`src/rtl/seq_match_if.sv`:
```
// Bundle between the sequence detector side and the match statistics block.
// gap_valid qualifies last_gap for exactly one cycle; there is no backpressure.
interface seq_match_if #(
    parameter int CNT_W = 16,
    parameter int GAP_W = 16
);
    logic             match_in;
    logic             clear;
    logic [CNT_W-1:0] count;
    logic             overflow;
    logic [GAP_W-1:0] last_gap;
    logic             gap_valid;
    logic             led;
    logic             fsm_state;

    modport master (
        output match_in, clear,
        input  count, overflow, last_gap, gap_valid, led, fsm_state
    );

    modport slave (
        input  match_in, clear,
        output count, overflow, last_gap, gap_valid, led, fsm_state
    );
endinterface

```
`src/rtl/seq_match_counter.sv`:
```
// Turns detector match levels into single events, counts them, times the gap
// between consecutive events and stretches each event into an LED pulse.
module seq_match_counter #(
    parameter int CNT_W   = 16,
    parameter int GAP_W   = 16,
    parameter int STRETCH = 5000000
) (
    input  logic        clk,
    input  logic        rst,
    seq_match_if.slave  bus
);

    typedef enum logic {
        IDLE = 1'b0,
        HOLD = 1'b1
    } led_state_t;

    localparam int               SW      = (STRETCH > 1) ? $clog2(STRETCH) : 1;
    localparam logic [SW-1:0]    RELOAD  = SW'(STRETCH - 1);
    localparam logic [CNT_W-1:0] CNT_MAX = '1;
    localparam logic [GAP_W-1:0] GAP_MAX = '1;

    logic             match_q;
    logic             match_q2;
    logic             evt;
    logic [CNT_W-1:0] count_q;
    logic             overflow_q;
    logic [GAP_W-1:0] gap_cnt;
    logic [GAP_W-1:0] last_gap_q;
    logic             gap_valid_q;
    logic             armed;
    logic             led_q;
    led_state_t       state_q;
    led_state_t       state_d;
    logic [SW-1:0]    stretch_q;
    logic [SW-1:0]    stretch_d;

    assign evt = match_q & ~match_q2;

    always_comb begin
        state_d   = state_q;
        stretch_d = stretch_q;
        case (state_q)
            IDLE: begin
                if (evt) begin
                    state_d   = HOLD;
                    stretch_d = RELOAD;
                end
            end
            HOLD: begin
                if (evt) begin
                    stretch_d = RELOAD;
                end else if (stretch_q != '0) begin
                    stretch_d = stretch_q - SW'(1);
                end else begin
                    state_d = IDLE;
                end
            end
            default: begin
                state_d = IDLE;
            end
        endcase
    end

    always_ff @(posedge clk or posedge rst) begin
        if (rst) begin
            match_q  <= 1'b0;
            match_q2 <= 1'b0;
        end else begin
            match_q  <= bus.match_in;
            match_q2 <= match_q;
        end
    end

    // clear wins over a same-cycle event; the edge detector keeps sampling
    // so a level still high afterwards does not count again.
    always_ff @(posedge clk or posedge rst) begin
        if (rst) begin
            count_q     <= '0;
            overflow_q  <= 1'b0;
            gap_cnt     <= '0;
            last_gap_q  <= '0;
            gap_valid_q <= 1'b0;
            armed       <= 1'b0;
            state_q     <= IDLE;
            stretch_q   <= '0;
            led_q       <= 1'b0;
        end else if (bus.clear) begin
            count_q     <= '0;
            overflow_q  <= 1'b0;
            gap_cnt     <= '0;
            last_gap_q  <= '0;
            gap_valid_q <= 1'b0;
            armed       <= 1'b0;
            state_q     <= IDLE;
            stretch_q   <= '0;
            led_q       <= 1'b0;
        end else begin
            gap_valid_q <= 1'b0;
            state_q     <= state_d;
            stretch_q   <= stretch_d;
            led_q       <= (state_d == HOLD);
            if (evt) begin
                if (count_q != CNT_MAX) begin
                    count_q <= count_q + CNT_W'(1);
                end else begin
                    overflow_q <= 1'b1;
                end
                if (armed) begin
                    last_gap_q  <= (gap_cnt == GAP_MAX) ? GAP_MAX : gap_cnt + GAP_W'(1);
                    gap_valid_q <= 1'b1;
                end
                armed   <= 1'b1;
                gap_cnt <= '0;
            end else if (gap_cnt != GAP_MAX) begin
                gap_cnt <= gap_cnt + GAP_W'(1);
            end
        end
    end

    assign bus.count     = count_q;
    assign bus.overflow  = overflow_q;
    assign bus.last_gap  = last_gap_q;
    assign bus.gap_valid = gap_valid_q;
    assign bus.led       = led_q;
    assign bus.fsm_state = state_q;

endmodule

```
`src/flat_wrapper.sv`:
```
// flat-port wrapper written by rule: the top's interface ports become plain ports
module seq_match_counter_flat 
#(
    parameter int CNT_W   = 16,
    parameter int GAP_W   = 16,
    parameter int STRETCH = 5000000
)
  (clk, rst, bus_match_in, bus_clear, bus_count, bus_overflow, bus_last_gap, bus_gap_valid, bus_led, bus_fsm_state);
  seq_match_if #(.CNT_W(CNT_W), .GAP_W(GAP_W)) bus_i ();
  input  logic clk;
  input  logic rst;
  input wire logic [$bits(bus_i.match_in)-1:0] bus_match_in;
  input wire logic [$bits(bus_i.clear)-1:0] bus_clear;
  output wire logic [$bits(bus_i.count)-1:0] bus_count;
  output wire logic [$bits(bus_i.overflow)-1:0] bus_overflow;
  output wire logic [$bits(bus_i.last_gap)-1:0] bus_last_gap;
  output wire logic [$bits(bus_i.gap_valid)-1:0] bus_gap_valid;
  output wire logic [$bits(bus_i.led)-1:0] bus_led;
  output wire logic [$bits(bus_i.fsm_state)-1:0] bus_fsm_state;
  assign bus_i.match_in = bus_match_in;
  assign bus_i.clear = bus_clear;
  assign bus_count = bus_i.count;
  assign bus_overflow = bus_i.overflow;
  assign bus_last_gap = bus_i.last_gap;
  assign bus_gap_valid = bus_i.gap_valid;
  assign bus_led = bus_i.led;
  assign bus_fsm_state = bus_i.fsm_state;
  seq_match_counter #(.CNT_W(CNT_W), .GAP_W(GAP_W), .STRETCH(STRETCH)) u_core (.clk(clk), .rst(rst), .bus(bus_i));
endmodule
```
`config.mk`:
```
export PLATFORM = ihp-sg13g2
export DESIGN_NAME = seq_match_counter_flat
export DESIGN_NICKNAME = d
export VERILOG_FILES = /design/src/rtl/seq_match_if.sv /design/src/rtl/seq_match_counter.sv /design/src/flat_wrapper.sv
export SDC_FILE = /design/constraint.sdc
export NUM_CORES = 1
export LEC_CHECK = 0
export BUFFER_PORTS_ARGS = -buffer_cell sg13g2_buf_2
export CORE_MARGIN = 30
export CORE_UTILIZATION = 44
export DETAILED_ROUTE_END_ITERATION = 7
export GPL_TIMING_DRIVEN = 1
export HOLD_SLACK_MARGIN = 0.03
export PLACE_DENSITY = 0.66
export SYNTH_ARGS = -nofsm -noshare
export SYNTH_HDL_FRONTEND = slang
export SYNTH_SLANG_ARGS = --single-unit
```
`constraint.sdc`:
```
create_clock -name clk -period 1.65 [get_ports clk]
set_input_delay 0.165 -clock clk [delete_from_list [all_inputs] [get_ports clk]]
set_output_delay 0.165 -clock clk [all_outputs]
set_load 0.02 [all_outputs]
```
==> impl.org <==
** Clock tree
- TritonCTS built the clock tree.
- The H-tree was split into 4 levels.
- CTS placed an instance of buf_4 at the clock tree root.
- Clock Latency Late Sink :: 0.33 ns
- The clock passes through at most 2 buffers.
- Clk slew on worst S/H paths :: 0.03 ns
- Post-CTS repair changed the size of 0 cells.
- The clock net in this run drives a total of 77 sinks.
- Num CTS Buffers :: 17

** Synth
- Most frequently used cell type in the post-synthesis netlist :: dfrbpq_1
- Most used flip-flop cell after synthesis :: dfrbpq_1
- For this run, the number of Yosys warnings is 1.
- Most common library cells after synthesis :: 77 x dfrbpq_1, 50 x a21oi_1, 34 x nor2_1
- Number of standard cells after synthesis :: 392
- Area share of the largest cell type after synthesis :: 55.0%
- Library cells used by synthesis :: 32
- The number of nets in the synthesized netlist is 396.
- After synthesis, the cell types taking the most area are dfrbpq_1 55%, a21oi_1 6.6%, xnor2_1 4.2%.
- The synthesized design contains 77 register bits.
- Cell area after synthesis :: 6860 µm²
- Cell accounting for the most synthesized area :: dfrbpq_1
- Sequential elements use 55.0% of the synthesized area.
- Averaged over all synthesized cells, the footprint is ~17 µm².

** Timing
- Worst rel slew slack :: around 86%
- Across the routed clock network, the largest skew measured is 0.00420 ns.
- Final sum of negative setup slack :: 0 ns
- The final hold violation count is 0.
- For this run, the top clock speed supported by timing is 724 MHz.
- Final number of max-transition violations :: 0
- Setup repair after global routing left no endpoint under its margin.
- Subtracting the final worst setup slack from the clock period gives 1.38 ns.
- Post-route clock period utilization :: between 80% and 90%
- Transition time at the pin with the least slew margin :: 0.354 ns
- Worst hold slack across all endpoints :: 0.0839 ns
- Once routing completed, OpenROAD measured the worst setup slack at 0.269 ns.
- Max-fanout violation count :: 1
- Final-report setup violation count :: 0

** Critical path
- Reg2reg path depth :: 5
- R2R Path Start :: u_core.stretch_q[8]
- The most numerous cell type found on the critical path is nor3_1.
- Cell with the biggest individual delay on the critical path :: nand4_1
- Required @ worst endpoint :: 1.86 ns
- STA classifies the critical path endpoint as a register.
- STA classifies the critical path startpoint as a register.
- The worst register-to-register path ends at u_core.stretch_q[21].
- Cell-by-cell trace of the critical path :: nor3_1, nand4_1, nor3_1, nand3_1, mux2_1
- In this design, the stage delay of the slowest critical-path cell is 0.33 ns.
- Data on the critical path arrives at its endpoint at 1.60 ns.
- The worst setup path is of the reg2reg kind.
- Peak fanout along the critical path :: 5
- Setup slack of the worst register-to-register path :: 0.27 ns

** Placed design
- After detailed placement, the total cell area comes to 7350 µm².
- Routability Congestion :: 0.494
- Number of buffers inserted by port buffering :: 39
- Worst Setup Slack post-DPL :: 0.289 ns
- Summed over all nets, the half-perimeter wirelength after detailed placement is 9080 µm.

** Cells and area
- Number of nets in the layout :: around 480
- Fraction of layout cells with a size suffix above 1 :: 13.7%
- Area of all placed cells without fillers :: just under 8000 µm²
- From synthesis to final layout, the design area changed by 13.7%.
- Share of the core filled with cells in the final layout :: 51.8%
- The repair_antennas step left the layout with diodes totalling 0.

** Floorplan
- Measured along the x axis, the die boundary spans 185 µm.
- After floorplanning, the core was sized to cover 15,000 µm².
- Initial core utilization :: 45.6%
- After floorplanning, the core was divided into 32 placement rows.
- The die covers 34,200 µm².
- During I/O placement, the number of pins put on the boundary was 40.
- Number of well taps :: 0
- In this run the vertical extent of the chip is 185 µm.

** Power and ir drop
- Share of total power consumed by net switching :: 16.0%
- Leakage power figure :: 0.489 µW
- Internal power :: 3400 µW
- Clock power frac :: 29.8%
- Share of power burned in combinational logic :: 5.7%
- Portion of total power attributed to sequential cells :: 64.5%
- Power per unit of standard cell area :: 520 nW/µm²
- Max IR drop VDD :: 8.58 mV
- In this run the power spent charging and discharging nets is 649 µW.

** Run status
- The final reports fail on fanout limit.
- The run finished, with violations left.

** Job
- Number of max-cap violations :: 0

** GRT
- The first global-routing pass estimated 18,800 µm of wire.
- Entering global routing, the biggest net connects 17 pins.
- Total overflow reported by the global router :: 0
- The number of antenna violations at the first check in global routing was 0.
- The via count of the first global-routing pass came to 3,044.
- In the global route stage, overall resource usage came out at between 4 and 5%.

** Routing
- The detailed router placed 2,949 vias in this run.
- Count of TritonRoute iterations in the first routing pass :: 4
- For this run, design rule violations remaining after detail routing come to 0.
- DRT antenna net count :: 0
- First-iteration detailed-routing DRC count :: 95
- Dividing the detail-routed wire length by the instance count gives 24.5 µm.
- The final layout contains routed wiring with a total length of 11,600 µm.
- After detailed routing, the number of vias per cell comes to 6.21.

** Hold path
- The path class of the tightest hold or removal check is in2async.
## layer usage
layer   vias up  track usage, %  wire length (µm)
Metal5        -               0                 0
Metal3       30            7.85              5260
Metal2     1312            11.5              6130
Metal1     1607               -                 -
Metal4        0               0               223
## state kept, by name (all words and copies together), names as in the netlist
signal                flops
u_core.match_q            1
u_core.bus.gap_valid      1
u_core.bus.count         16
u_core.match_q2           1
u_core.stretch_q         23
u_core.gap_cnt           16
u_core.armed              1
u_core.bus.led            1
u_core.bus.overflow       1
u_core.bus.last_gap      16
## power by group through the flow
stage	combinational, µW	clock (µW)	sequential (µW)
after detailed placement	227	0	2640
after CTS	232	1240	2610
after global placement	222	0	2640
after global routing	256	1310	2620
after floorplan	170	0	2640
final	229	1210	2610
## cells in the final DEF, fill, tap and decap left out
cell,synthesis,final
dfrbpq_1,77,77
nand2_2,1,1
inv_2,0,1
a21oi_1,50,50
o21ai_1,20,20
nand3b_1,3,3
and4_1,6,6
or2_1,4,4
mux2_1,5,5
mux2_2,1,1
a22oi_1,3,3
nor4_2,2,2
inv_1,19,21
and4_2,1,1
nand2b_1,7,7
and3_1,3,3
a21oi_2,1,1
buf_8,1,16
dlygate4sd3_1,0,2
nor3_1,19,19
a21o_1,14,14
xnor2_1,20,20
nor4_1,9,9
xor2_1,4,4
buf_2,0,41
and2_1,13,13
buf_1,14,36
or4_1,2,2
nand3_1,19,19
nor2b_1,3,3
or3_1,3,3
buf_4,1,1
nor2_1,34,34
nand4_1,13,13
nand2_1,20,20
## worst max-delay path by stage
stage                                   start                endpoint  slack [ns]
after floorplan           u_core.stretch_q[2]    u_core.stretch_q[20]        0.29
after global placement    u_core.stretch_q[8]    u_core.stretch_q[21]        0.34
after detailed placement  u_core.stretch_q[8]    u_core.stretch_q[21]        0.29
after CTS                   u_core.gap_cnt[0]  u_core.bus.last_gap[0]        0.28
after global routing        u_core.gap_cnt[0]  u_core.bus.last_gap[2]        0.14
final                     u_core.stretch_q[8]    u_core.stretch_q[21]        0.27
## cells by family (layout without fill, tap and decap cells)
logic type | after synthesis | in the layout | share of synthesized area (%)
AND/OR/NAND/NOR | 162 | 162 | 22.2
AO/OA/AOI/OAI | 88 | 88 | 12.5
flip-flops | 77 | 77 | 55.0
buffers and inverters | 35 | 118 | 3.55
XOR/XNOR | 24 | 24 | 5.08
multiplexers | 6 | 6 | 1.61
## area by class of cell
type	instances	area (µm²)
fill	855	7240
inverter	19	105
clock inverter	3	16.3
sequential	77	3770
multi-input combinational	280	2840
clock buffer	17	392
timing repair buffer	79	666
## through the flow
| step | total power [µW] | cells |
|---|---|---|
| 2_1_floorplan | 2800 | 392 |
| 3_3_place_gp | 2860 | 453 |
| 3_5_place_dp | 2870 | 453 |
| 4_1_cts | 4090 | 475 |
| 5_1_grt | 4190 | 475 |
| 6_report | 4050 | 475 |
## what timing repair did
| item | 4_1_cts | 5_1_grt |
|---|---|---|
| setup buffers | 0 | 0 |
| hold buffers | 2 | 0 |
| hold endpoints to repair | 2 | 0 |
| setup endpoints to repair | 0 | 0 |
## critical path: cells and delay by family, from the launching register on
| family | cells | cell delay, ns |
|---|---|---|
| flip-flops | 1 | 0.20 |
| multiplexers | 1 | 0.15 |
| AND/OR/NAND/NOR | 4 | 0.91 |
Note: power is estimated with default switching activity, not from simulation.
